==> config.mk <==
export PLATFORM = ihp-sg13g2
export DESIGN_NAME = mem_access_unit
export DESIGN_NICKNAME = d
export VERILOG_FILES = /design/src/rtl/mem_pkg.sv /design/src/rtl/mem_access_unit.sv
export SDC_FILE = /design/constraint.sdc
export NUM_CORES = 1
export LEC_CHECK = 0
export BUFFER_PORTS_ARGS = -buffer_cell sg13g2_buf_2
export CAP_MARGIN = 15
export CORE_MARGIN = 20
export CORE_UTILIZATION = 45
export CTS_CLUSTER_SIZE = 7
export DETAILED_ROUTE_END_ITERATION = 7
export HOLD_SLACK_MARGIN = 0.15
export PLACE_DENSITY = 0.78
export REMOVE_ABC_BUFFERS = 1
export SLEW_MARGIN = 20
export SYNTH_ARGS = -nofsm -noshare
export SYNTH_HDL_FRONTEND = slang
export SYNTH_SLANG_ARGS = --single-unit
==> constraint.sdc <==
create_clock -name clk -period 0.9 [get_ports clk]
set_input_delay 0.09 -clock clk [delete_from_list [all_inputs] [get_ports clk]]
set_output_delay 0.09 -clock clk [all_outputs]
set_load 0.01 [all_outputs]
==> src/rtl/mem_pkg.sv <==
// rtl/mem_pkg.sv - shared types and widths for the 16-bit load/store memory access unit.
package mem_pkg;

  localparam int BYTE_W     = 8;
  localparam int WORD_W     = 16;
  localparam int ADDR_W_DEF = 8;

  typedef enum logic [1:0] {
    IDLE = 2'd0,
    HI   = 2'd1,
    LO   = 2'd2,
    DONE = 2'd3
  } state_t;

endpackage

==> src/rtl/mem_access_unit.sv <==
// rtl/mem_access_unit.sv - 16-bit load/store sequenced as two big-endian byte accesses.
// Optional misaligned-address rejection under MEM_ALIGN_CHECK_EN.
module mem_access_unit
  import mem_pkg::*;
#(
  parameter int ADDR_W = ADDR_W_DEF
) (
  input  logic              clk,
  input  logic              rst_n,
  input  logic              req_valid,
  output logic              req_ready,
  input  logic              req_write,
  input  logic [ADDR_W-1:0] req_addr,
  input  logic [WORD_W-1:0] req_wdata,
  output logic              rsp_valid,
  output logic [WORD_W-1:0] rsp_rdata,
  output logic              rsp_err,
  output logic [ADDR_W-1:0] mem_addr,
  output logic              mem_write,
  output logic [BYTE_W-1:0] mem_wdata,
  input  logic [BYTE_W-1:0] mem_rdata
);

  state_t              state, next;
  logic [ADDR_W-1:0]   addr_q;
  logic                write_q;
  logic [WORD_W-1:0]   wdata_q;
  logic [BYTE_W-1:0]   hi_q;
  logic                err_q;
  logic                misalign;

`ifdef MEM_ALIGN_CHECK_EN
  assign misalign = req_addr[0];
`else
  assign misalign = 1'b0;
`endif

  always_ff @(posedge clk or negedge rst_n) begin
    if (!rst_n) state <= IDLE;
    else        state <= next;
  end

  always_comb begin
    next      = state;
    req_ready = 1'b0;
    rsp_valid = 1'b0;
    rsp_err   = 1'b0;
    mem_addr  = addr_q;
    mem_write = 1'b0;
    mem_wdata = '0;
    case (state)
      IDLE: begin
        req_ready = 1'b1;
        if (req_valid) next = misalign ? DONE : HI;
      end
      HI: begin
        mem_write = write_q;
        mem_wdata = wdata_q[WORD_W-1:BYTE_W];
        next      = LO;
      end
      LO: begin
        mem_addr  = addr_q + ADDR_W'(1);
        mem_write = write_q;
        mem_wdata = wdata_q[BYTE_W-1:0];
        next      = DONE;
      end
      DONE: begin
        rsp_valid = 1'b1;
        rsp_err   = err_q;
        next      = IDLE;
      end
      default: next = IDLE;
    endcase
  end

  // The high byte is parked in hi_q so rsp_rdata only changes when a load completes.
  always_ff @(posedge clk or negedge rst_n) begin
    if (!rst_n) begin
      addr_q    <= '0;
      write_q   <= 1'b0;
      wdata_q   <= '0;
      hi_q      <= '0;
      err_q     <= 1'b0;
      rsp_rdata <= '0;
    end else begin
      case (state)
        IDLE: begin
          if (req_valid) begin
            addr_q  <= req_addr;
            write_q <= req_write;
            wdata_q <= req_wdata;
            err_q   <= misalign;
          end
        end
        HI: begin
          if (!write_q) hi_q <= mem_rdata;
        end
        LO: begin
          if (!write_q) rsp_rdata <= {hi_q, mem_rdata};
        end
        default: ;
      endcase
    end
  end

endmodule

==> qor.csv, run 1 <==
stage,metric,value,unit
synthesis,ys flop type,dfrbpq_1,
die,Die Footprint,17900,um^2
final_layout,"commonest cells after routing, fill and taps aside","78 x buf_2, 49 x dfrbpq_1, 43 x mux2_1, 34 x dlygate4sd3_1, 22 x buf_1",
final_layout,# fillers,358,
outcome,run status,"complete, but fails checks",
final_layout,Layout Nets,340,
global_route,GRT overflow,0,
timing,setup ws final,-0.190,ns
die,Tap Count,0,
global_route,first-pass GRT wire length,12500,um
clock_tree,CTS H-tree depth,3,
power_and_ir_drop,Power Density,1630,nW/um^2
routing,"antenna viol nets, final",0,
final_layout,post-layout util,67.4,%
routing,highest routed layer,Metal4,
synthesis,"Seq/Total Area, Yosys",63.1,%
die,Starting Density,46.6,%
final_layout,final instance area,5720,um^2
synthesis,largest area contributor in the netlist,dfrbpq_1,
die,die width,134,um
power_and_ir_drop,leakage,228,nW
final_layout,n_diodes,0,
synthesis,top cell type's share of synthesized area,63.1,%
timing,Fin. Hold Viols,0,
placement,Post-DP Area,4840,um^2
setup_path,Crit. End Element,primary output,
timing,max-fanout violation count,0,
placement,RD Place Congestion,0.582,
placement,DP HPWL,5850,um
synthesis,synthesized flop and latch total,51,
synthesis,Mapped Area,3960,um^2
die,area of the core,8490,um^2
final_layout,layout cell share with drive strength beyond 1,38.1,%
global_route,initial antenna violation count,0,
setup_path,crit path kind,reg -> out,
timing,Max Slew Vio Count,0,
timing,fin crit period,1.09,ns
clock_tree,CTS buffer count,9,
final_layout,Layout area overhead,44.4,%
synthesis,Area contributors post-synth,"dfrbpq_1 63%, mux2_1 20%, mux2_2 3.0%, a22oi_1 2.2%, xnor2_1 1.8%",
outcome,failing checks,negative setup slack,
routing,Metal4 WL,118,um
clock_tree,clock sinks,51,
die,Die Y,134,um
timing,final hold slack,0.181,ns
power_and_ir_drop,Peak VDD IR,0.0253,V
power_and_ir_drop,Power Total,9.35,mW
global_route,vias in the first global route,1825,
synthesis,yosys warns,1,
timing,Max Clk Rate,917,MHz
clock_tree,CTS tree,built,
clock_tree,clk root buf,buf_4,
setup_path,Worst EP arrival,1.00,ns
job,Max-Cap Viols,0,
synthesis,Mean Syn Cell Area,25.4,um^2
clock_tree,Worst-Skew Late Latency,0.23,ns
setup_path,CP Launch Type,flop,
timing,final setup vio count,51,
timing,skew final,0.00496,ns
worst_hold_path,hold crit path type,in -> async,
timing,crit share post-route,121,%
routing,drt total wl,8390,um
die,Top Ports,72,
routing,drt pass-1 iters,4,
timing,worst slew pin tran,0.188,ns
routing,Vias,1645,
placement,IO buf count,70,
routing,WL Metal2,4400,um
routing,Vias/cell,5.36,
final_layout,"commonest non-fill, non-tap cell in the layout",buf_2,
routing,DRT iter0 DRCs,44,
global_route,Total GRT Usage,6.54,%
synthesis,synthesized instance count,156,
clock_tree,Clock transition at path regs,0.05,ns
global_route,largest net degree at the start of global routing,9,
die,Rows,24,
timing,RSZ-0062 raised after global routing,true,
routing,Wirelength per Cell,27.3,um
setup_path,worst-path fanout max,5,
setup_path,worst path required time,0.81,ns
routing,drc violations,0,
timing,Rel. slew slack,92.5,%
routing,Metal3 WL,3870,um
synthesis,synth unique cells,24,
clock_tree,CTS Buffer Depth,2,
state kept, by name, summed over array words and instances, names as in the netlist:
signal	cells
wdata_q	16
write_q	1
addr_q	8
state	2
hi_q	8
rsp_rdata	16
worst paths after layout:
| kind | startpoint | endpoint | slack, ns | cells past startpoint |
|---|---|---|---|---|
| min in group clk | rsp_rdata[8] | rsp_rdata[8] | 0.32 | 1 |
| max in group asynchronous | rst_n | rsp_rdata[6] | 0.47 | 3 |
| worst max register to register | state[0] | rsp_rdata[1] | -0.08 | 5 |
| worst min register to register | rsp_rdata[8] | rsp_rdata[8] | 0.32 | 1 |
| worst min-delay path | rst_n | rsp_rdata[0] | 0.18 | 2 |
| worst max-delay path | state[0] | mem_addr[0] | -0.19 | 5 |
logic make-up (layout without fill, tap and decap cells):
kind of cell | count (synthesis) | after routing | synth area share (%)
flip-flops | 51 | 51 | 63.1
multiplexers | 49 | 49 | 22.7
AND/OR/NAND/NOR | 23 | 23 | 5.31
buffers and inverters | 16 | 167 | 3.57
AO/OA/AOI/OAI | 8 | 8 | 2.19
XOR/XNOR | 8 | 8 | 2.93
other | 1 | 1 | 0.183
per-stage QoR:
step / setup TNS [ns] / cells / setup WS (ns)
floorplan: -6.78 / 149 / -0.283
global placement: -0.00215 / 253 / -0.00215
detailed placement: -0.471 / 253 / -0.0396
CTS: -3.10 / 306 / -0.177
global route: -6.76 / 307 / -0.256
finish: -3.59 / 307 / -0.190
critical path, cell delays in order, from the launching register on:
cell,delay (ns)
dfrbpq_2,0.20
nand2b_2,0.15
buf_2,0.11
buf_1,0.07
xnor2_1,0.11
buf_2,0.12
report_power, final:
part,total (mW),switching (mW),internal [mW]
logic,3.42,1.37,2.05
registers,5.08,0.427,4.65
clock network,0.856,0.471,0.385
layer usage:
layer,vias to the layer above,track usage [%]
Metal5,-,0
Metal4,0,0
Metal3,21,10.7
Metal2,742,16.1
Metal1,882,-
Yosys cell counts, types with 2 or more instances:
| library cell | count |
|---|---|
| dfrbpq_1 | 51 |
| buf_2 | 2 |
| nand2_1 | 3 |
| and2_1 | 3 |
| inv_1 | 9 |
| a22oi_1 | 8 |
| nand3_1 | 2 |
| nor4_1 | 2 |
| mux2_2 | 6 |
| xnor2_1 | 5 |
| xor2_1 | 3 |
| nor2_1 | 4 |
| mux2_1 | 43 |
| buf_4 | 3 |
| nor2b_1 | 3 |
cell type report:
cell class	instances	area [um^2]	area share [%]
Clock buffer	9	131	2.28
Multi-Input combinational cell	88	1360	23.9
Clock inverter	5	27.2	0.476
Timing Repair Buffer	144	1640	28.7
Tie cell	1	7.26	0.127
Sequential cell	51	2500	43.7
Inverter	9	49.0	0.856
repair_timing:
action / CTS / global route
setup buffers: 6 / 1
hold buffers: 34 / 0
pin swaps: 14 / 4
gates resized for setup: 18 / 7
endpoints found under the hold margin: 42 / 0
setup endpoints to repair: 39 / 65
(Power assumes the default switching activity.)
==> run 2, diff against run 1 <==
--- a/config.mk
+++ b/config.mk
@@ -5,6 +5,7 @@
 export SDC_FILE = /design/constraint.sdc
 export NUM_CORES = 1
 export LEC_CHECK = 0
+export ABC_CLOCK_PERIOD_IN_PS = 1120
 export BUFFER_PORTS_ARGS = -buffer_cell sg13g2_buf_2
 export CAP_MARGIN = 15
 export CORE_MARGIN = 20
@@ -12,7 +13,7 @@
 export CTS_CLUSTER_SIZE = 7
 export DETAILED_ROUTE_END_ITERATION = 7
 export HOLD_SLACK_MARGIN = 0.15
-export PLACE_DENSITY = 0.78
+export PLACE_DENSITY = 0.75
 export REMOVE_ABC_BUFFERS = 1
 export SLEW_MARGIN = 20
 export SYNTH_ARGS = -nofsm -noshare
==> constraint.sdc (replaced) <==
create_clock -name clk -period 1.12 [get_ports clk]
set_input_delay 0.112 -clock clk [delete_from_list [all_inputs] [get_ports clk]]
set_output_delay 0.112 -clock clk [all_outputs]
set_load 0.01 [all_outputs]
==> run 2 against run 1 <==
The flow still finishes with violations (negative setup slack). Worst setup slack gained 0.19 ns. Combinational power shrank 27%. Die area is the same. Core utilization shrank 1.8 points. Final cell count shrank 2.6%. Design area shrank 2.7%. Sequential cell count is the same. Count of clock-buffer cells in the layout is the same. Non-clock buffer count shrank 8. Largest cell class unchanged. Highest routed layer unchanged.
==> qor.csv, run 2 (synthesis results as in run 1) <==
stage,metric,value,unit
outcome,run status,"complete, but fails checks",
outcome,failing checks,negative setup slack,
setup_path,"Largest stage delay, worst path",0.22,ns
setup_path,CP Buf/Inv Count,1,
setup_path,reg2reg start,state[0],
timing,Max Clk Rate,892,MHz
final_layout,Register Area,2510,um^2
global_route,first-pass GRT wire length,11900,um
setup_path,r2r setup slk,0.07,ns
routing,Vias,1636,
timing,Max Slew Vio Count,0,
setup_path,Worst R2R Path Depth,5,
final_layout,n_diodes,0,
die,Die Y,134,um
final_layout,# fillers,391,
power_and_ir_drop,Peak VDD IR,0.0124,V
timing,crit share post-route,100,%
timing,RSZ-0062 raised after global routing,true,
setup_path,Worst EP arrival,1.01,ns
routing,drt pass-1 iters,4,
setup_path,Crit. End Element,primary output,
global_route,Total GRT Usage,6.21,%
setup_path,worst-path fanout max,6,
placement,DP HPWL,5470,um
clock_tree,CTS tree,built,
worst_hold_path,hold crit path type,reg -> reg,
timing,fin crit period,1.12,ns
setup_path,r2r endpoint,rsp_rdata[4],
timing,worst slew pin tran,0.203,ns
clock_tree,clock sinks,51,
worst_hold_path,min-delay src,hi_q[3],
final_layout,"commonest cells after routing, fill and taps aside","77 x buf_2, 45 x dfrbpq_1, 43 x mux2_1, 35 x dlygate4sd3_1, 19 x buf_1",
setup_path,crit-path cells,"nor2b_2, nand4_1, xnor2_1, buf_2",
clock_tree,CTS H-tree depth,3,
setup_path,crit path kind,reg -> out,
clock_tree,Clock transition at path regs,0.05,ns
global_route,largest net degree at the start of global routing,9,
setup_path,CP max-delay cell,dfrbpq_2,
power_and_ir_drop,Power Total,7.29,mW
die,Tap Count,0,
routing,DRT iter0 DRCs,55,
routing,"antenna viol nets, final",0,
die,die width,134,um
placement,RD Place Congestion,0.566,
routing,Vias/cell,5.47,
final_layout,Layout area overhead,40.6,%
timing,Rel. slew slack,91.9,%
die,Die Footprint,17900,um^2
final_layout,layout cell share with drive strength beyond 1,37.1,%
setup_path,Critical Path Stages,4,
worst_hold_path,Min-Delay Path Depth,1,
clock_tree,CTS buffer count,9,
routing,drc violations,0,
timing,max-fanout violation count,0,
clock_tree,Worst-Skew Late Latency,0.24,ns
timing,setup ws final,-0.000468,ns
die,area of the core,8490,um^2
final_layout,largest registers,"rsp_rdata (16), wdata_q (16)",
timing,Fin. Hold Viols,0,
die,Top Ports,72,
die,Starting Density,46.6,%
timing,final hold slack,0.318,ns
final_layout,Layout Nets,332,
final_layout,area of the multi-input gates,1350,um^2
power_and_ir_drop,Power Density,1310,nW/um^2
setup_path,CP Launch Type,flop,
setup_path,worst path required time,1.01,ns
timing,skew final,0.00520,ns
clock_tree,CTS Buffer Depth,2,
global_route,GRT overflow,0,
placement,IO buf count,70,
routing,Wirelength per Cell,26.6,um
timing,final setup vio count,1,
die,Rows,24,
job,Max-Cap Viols,0,
clock_tree,clk root buf,buf_4,
final_layout,"commonest non-fill, non-tap cell in the layout",buf_2,
setup_path,"delay-heaviest family, CP",simple AND/OR/NAND/NOR gates,
worst_hold_path,Hold Path End,rsp_rdata[11],
routing,drt total wl,7950,um
global_route,initial antenna violation count,0,
power_and_ir_drop,leakage,231,nW
global_route,vias in the first global route,1776,
[run 2: cell count changes in the layout (fill, tap and decap cells not counted), sizes merged]
cell / change
buf: -9
dlygate4sd3: +1
[run 2: worst reg2reg max path, stage by stage (launching register included)]
cell and delay [ns]:
dfrbpq_2 0.20, nand2b_2 0.15, buf_1 0.10, nor2_2 0.07, buf_1 0.20, mux2_2 0.22
[run 2: area by class of cell]
type,instances,area share (%)
Inverter,9,0.880
Clock buffer,9,2.35
Timing Repair Buffer,136,26.9
Sequential cell,51,45.1
Multi-Input combinational cell,88,24.2
Tie cell,1,0.130
Clock inverter,5,0.489
[run 2: what timing repair did]
action                                  4_1_cts  5_1_grt
resized for setup                            11        8
endpoints found under the setup margin       14       31
pin swaps                                     3        8
hold buffers                                 35        0
endpoints found under the hold margin        44        0
setup buffers                                 5        8
[run 2: worst max-delay path by stage]
stage / startpoint / slack, ns / end
after floorplan: state[0] / -0.06 / hi_q[0]
after global placement: state[0] / 0.10 / rsp_rdata[4]
after detailed placement: state[0] / 0.08 / rsp_rdata[4]
after CTS: addr_q[0] / 0.002 / mem_addr[7]
after global routing: state[1] / -0.09 / mem_addr[4]
final: state[1] / -0.0005 / mem_addr[4]
[run 2: power breakdown]
| group | internal (mW) | total (mW) | switching [mW] |
|---|---|---|---|
| clock | 0.310 | 0.702 | 0.393 |
| sequential | 3.75 | 4.10 | 0.347 |
| combinational | 1.50 | 2.49 | 0.991 |
| total | 5.56 | 7.29 | 1.73 |
[run 2: per-stage QoR]
stage	util [%]	TNS, ns	area (um^2)	setup slack (ns)	cells
6_report	65.6	-0.000468	5570	-0.000468	299
5_1_grt	65.6	-0.326	5570	-0.0921	299
4_1_cts	64.5	0	5480	0.00173	291
3_5_place_dp	54.9	0	4660	0.0779	237
3_3_place_gp	54.9	0	4660	0.100	237
2_1_floorplan	-	-0.508	3870	-0.0635	149
[run 2: metal layers]
layer / up-vias / wire (um) / GRT usage, %
Metal1: 861 / - / -
Metal2: 746 / 4130 / 15.4
Metal3: 29 / 3720 / 10.1
Metal4: 0 / 105 / 0
Metal5: - / 0 / 0
==> run 3, diff against run 2 <==
--- a/config.mk
+++ b/config.mk
@@ -8,7 +8,6 @@
 export ABC_CLOCK_PERIOD_IN_PS = 1120
 export BUFFER_PORTS_ARGS = -buffer_cell sg13g2_buf_2
 export CAP_MARGIN = 15
-export CORE_MARGIN = 20
 export CORE_UTILIZATION = 45
 export CTS_CLUSTER_SIZE = 7
 export DETAILED_ROUTE_END_ITERATION = 7
==> run 3 against run 2 <==
The run still ends with negative setup slack unresolved. Final cell count is 0.33% higher. Worst setup slack worse by 0.030 ns. Global-route usage is 0.55 points higher. Largest power group unchanged. Highest routed layer unchanged.
==> qor.csv, run 3 (synthesis results as in run 1) <==
stage,metric,value,unit
die,Rows,24,
die,Die Footprint,16600,um^2
job,Max-Cap Viols,0,
clock_tree,clock sinks,51,
die,Tap Count,0,
final_layout,layout cell share with drive strength beyond 1,39.7,%
global_route,initial antenna violation count,0,
clock_tree,CTS buffer count,9,
global_route,Total GRT Usage,6.77,%
global_route,vias in the first global route,1813,
setup_path,CP max-delay cell,dfrbpq_2,
global_route,largest net degree at the start of global routing,9,
placement,IO buf count,70,
setup_path,Crit. End Element,primary output,
timing,Max Clk Rate,869,MHz
setup_path,crit path kind,reg -> out,
routing,Vias/cell,5.36,
power_and_ir_drop,leakage,230,nW
global_route,GRT overflow,0,
clock_tree,CTS Buffer Depth,2,
setup_path,CP Launch Type,flop,
routing,drt total wl,7940,um
timing,Rel. slew slack,91.1,%
clock_tree,Clock transition at path regs,0.05,ns
final_layout,# fillers,364,
outcome,run status,"complete, but fails checks",
placement,Post-DP Area,4660,um^2
routing,Vias,1609,
setup_path,worst-path fanout max,5,
setup_path,"delay-heaviest family, CP",simple AND/OR/NAND/NOR gates,
timing,RSZ-0062 raised after global routing,true,
final_layout,n_diodes,0,
timing,worst slew pin tran,0.223,ns
setup_path,worst path required time,1.01,ns
clock_tree,CTS H-tree depth,3,
die,Starting Density,46.9,%
clock_tree,Worst-Skew Late Latency,0.24,ns
power_and_ir_drop,Power Density,1320,nW/um^2
global_route,first-pass GRT wire length,12200,um
routing,drc violations,0,
worst_hold_path,hold crit path type,reg -> reg,
die,Top Ports,72,
final_layout,"commonest non-fill, non-tap cell in the layout",buf_2,
routing,Wirelength per Cell,26.5,um
final_layout,post-layout util,67.0,%
timing,Max Slew Vio Count,0,
setup_path,"Largest stage delay, worst path",0.22,ns
timing,max-fanout violation count,0,
timing,skew final,0.00505,ns
setup_path,CP Buf/Inv Count,1,
die,Die Y,129,um
setup_path,Worst EP arrival,1.04,ns
clock_tree,clk root buf,buf_4,
timing,crit share post-route,103,%
placement,RD Place Congestion,0.548,
die,area of the core,8450,um^2
final_layout,Layout Nets,333,
setup_path,crit-path cells,"nor2b_2, nand4_1, xnor2_1, buf_2",
outcome,failing checks,negative setup slack,
timing,final setup vio count,4,
clock_tree,CTS tree,built,
final_layout,final instance area,5660,um^2
die,die width,129,um
final_layout,largest registers,"rsp_rdata (16), wdata_q (16)",
routing,"antenna viol nets, final",0,
final_layout,Layout area overhead,42.9,%
routing,drt pass-1 iters,4,
timing,Fin. Hold Viols,0,
timing,setup ws final,-0.0305,ns
power_and_ir_drop,Peak VDD IR,0.0128,V
routing,DRT iter0 DRCs,87,
timing,fin crit period,1.15,ns
placement,DP HPWL,5500,um
final_layout,"commonest cells after routing, fill and taps aside","79 x buf_2, 45 x dfrbpq_1, 43 x mux2_1, 35 x dlygate4sd3_1, 15 x buf_1",
-- run 3: what timing repair did --
action | 4_1_cts | 5_1_grt
setup endpoints to repair | 15 | 30
gates cloned | 0 | 0
resized for setup | 14 | 13
hold buffers | 35 | 0
pin swaps | 4 | 7
setup buffers | 9 | 7
endpoints found under the hold margin | 47 | 0
-- run 3: per-stage QoR --
stage	setup TNS (ns)	power [mW]	hold slack, ns	worst slack, ns	cells
after floorplan	-0.508	5.40	0.209	-0.0635	149
after global placement	0	6.32	0.294	0.0796	235
after detailed placement	0	6.36	0.300	0.0630	235
after CTS	0	7.30	0.314	0.00435	293
after global routing	-1.13	7.88	0.328	-0.103	300
final	-0.0427	7.49	0.316	-0.0305	300
-- run 3: layout make-up --
class	instances	area (um^2)	area share, %
sequential	51	2510	44.3
timing repair buffer	137	1580	27.9
multi-input combinational	88	1360	24.0
clock buffer	9	131	2.31
inverter	9	49.0	0.865
clock inverter	5	27.2	0.481
tie	1	7.26	0.128
-- run 3: routing by layer --
layer   vias up  GRT usage [%]  wire length, um
Metal1      866              -                -
Metal2      731           16.7             4230
Metal3       12           11.0             3670
Metal4        0              0               38
Metal5        -              0                0
-- run 3: final timing paths --
check / start / slack, ns / cells after the start / endpoint
max: state[1] / -0.03 / 4 / mem_addr[4]
min: hi_q[3] / 0.32 / 1 / rsp_rdata[11]
max reg2reg: state[0] / 0.02 / 6 / rsp_rdata[4]
min reg2reg: hi_q[3] / 0.32 / 1 / rsp_rdata[11]
max in group asynchronous: rst_n / 0.27 / 4 / rsp_rdata[0]
min in group asynchronous: rst_n / 0.49 / 2 / wdata_q[10]
-- run 3: report_power, final --
group	switching, mW	internal [mW]
Sequential	0.353	3.75
Clock	0.393	0.310
Combinational	1.05	1.63
Total	1.80	5.69
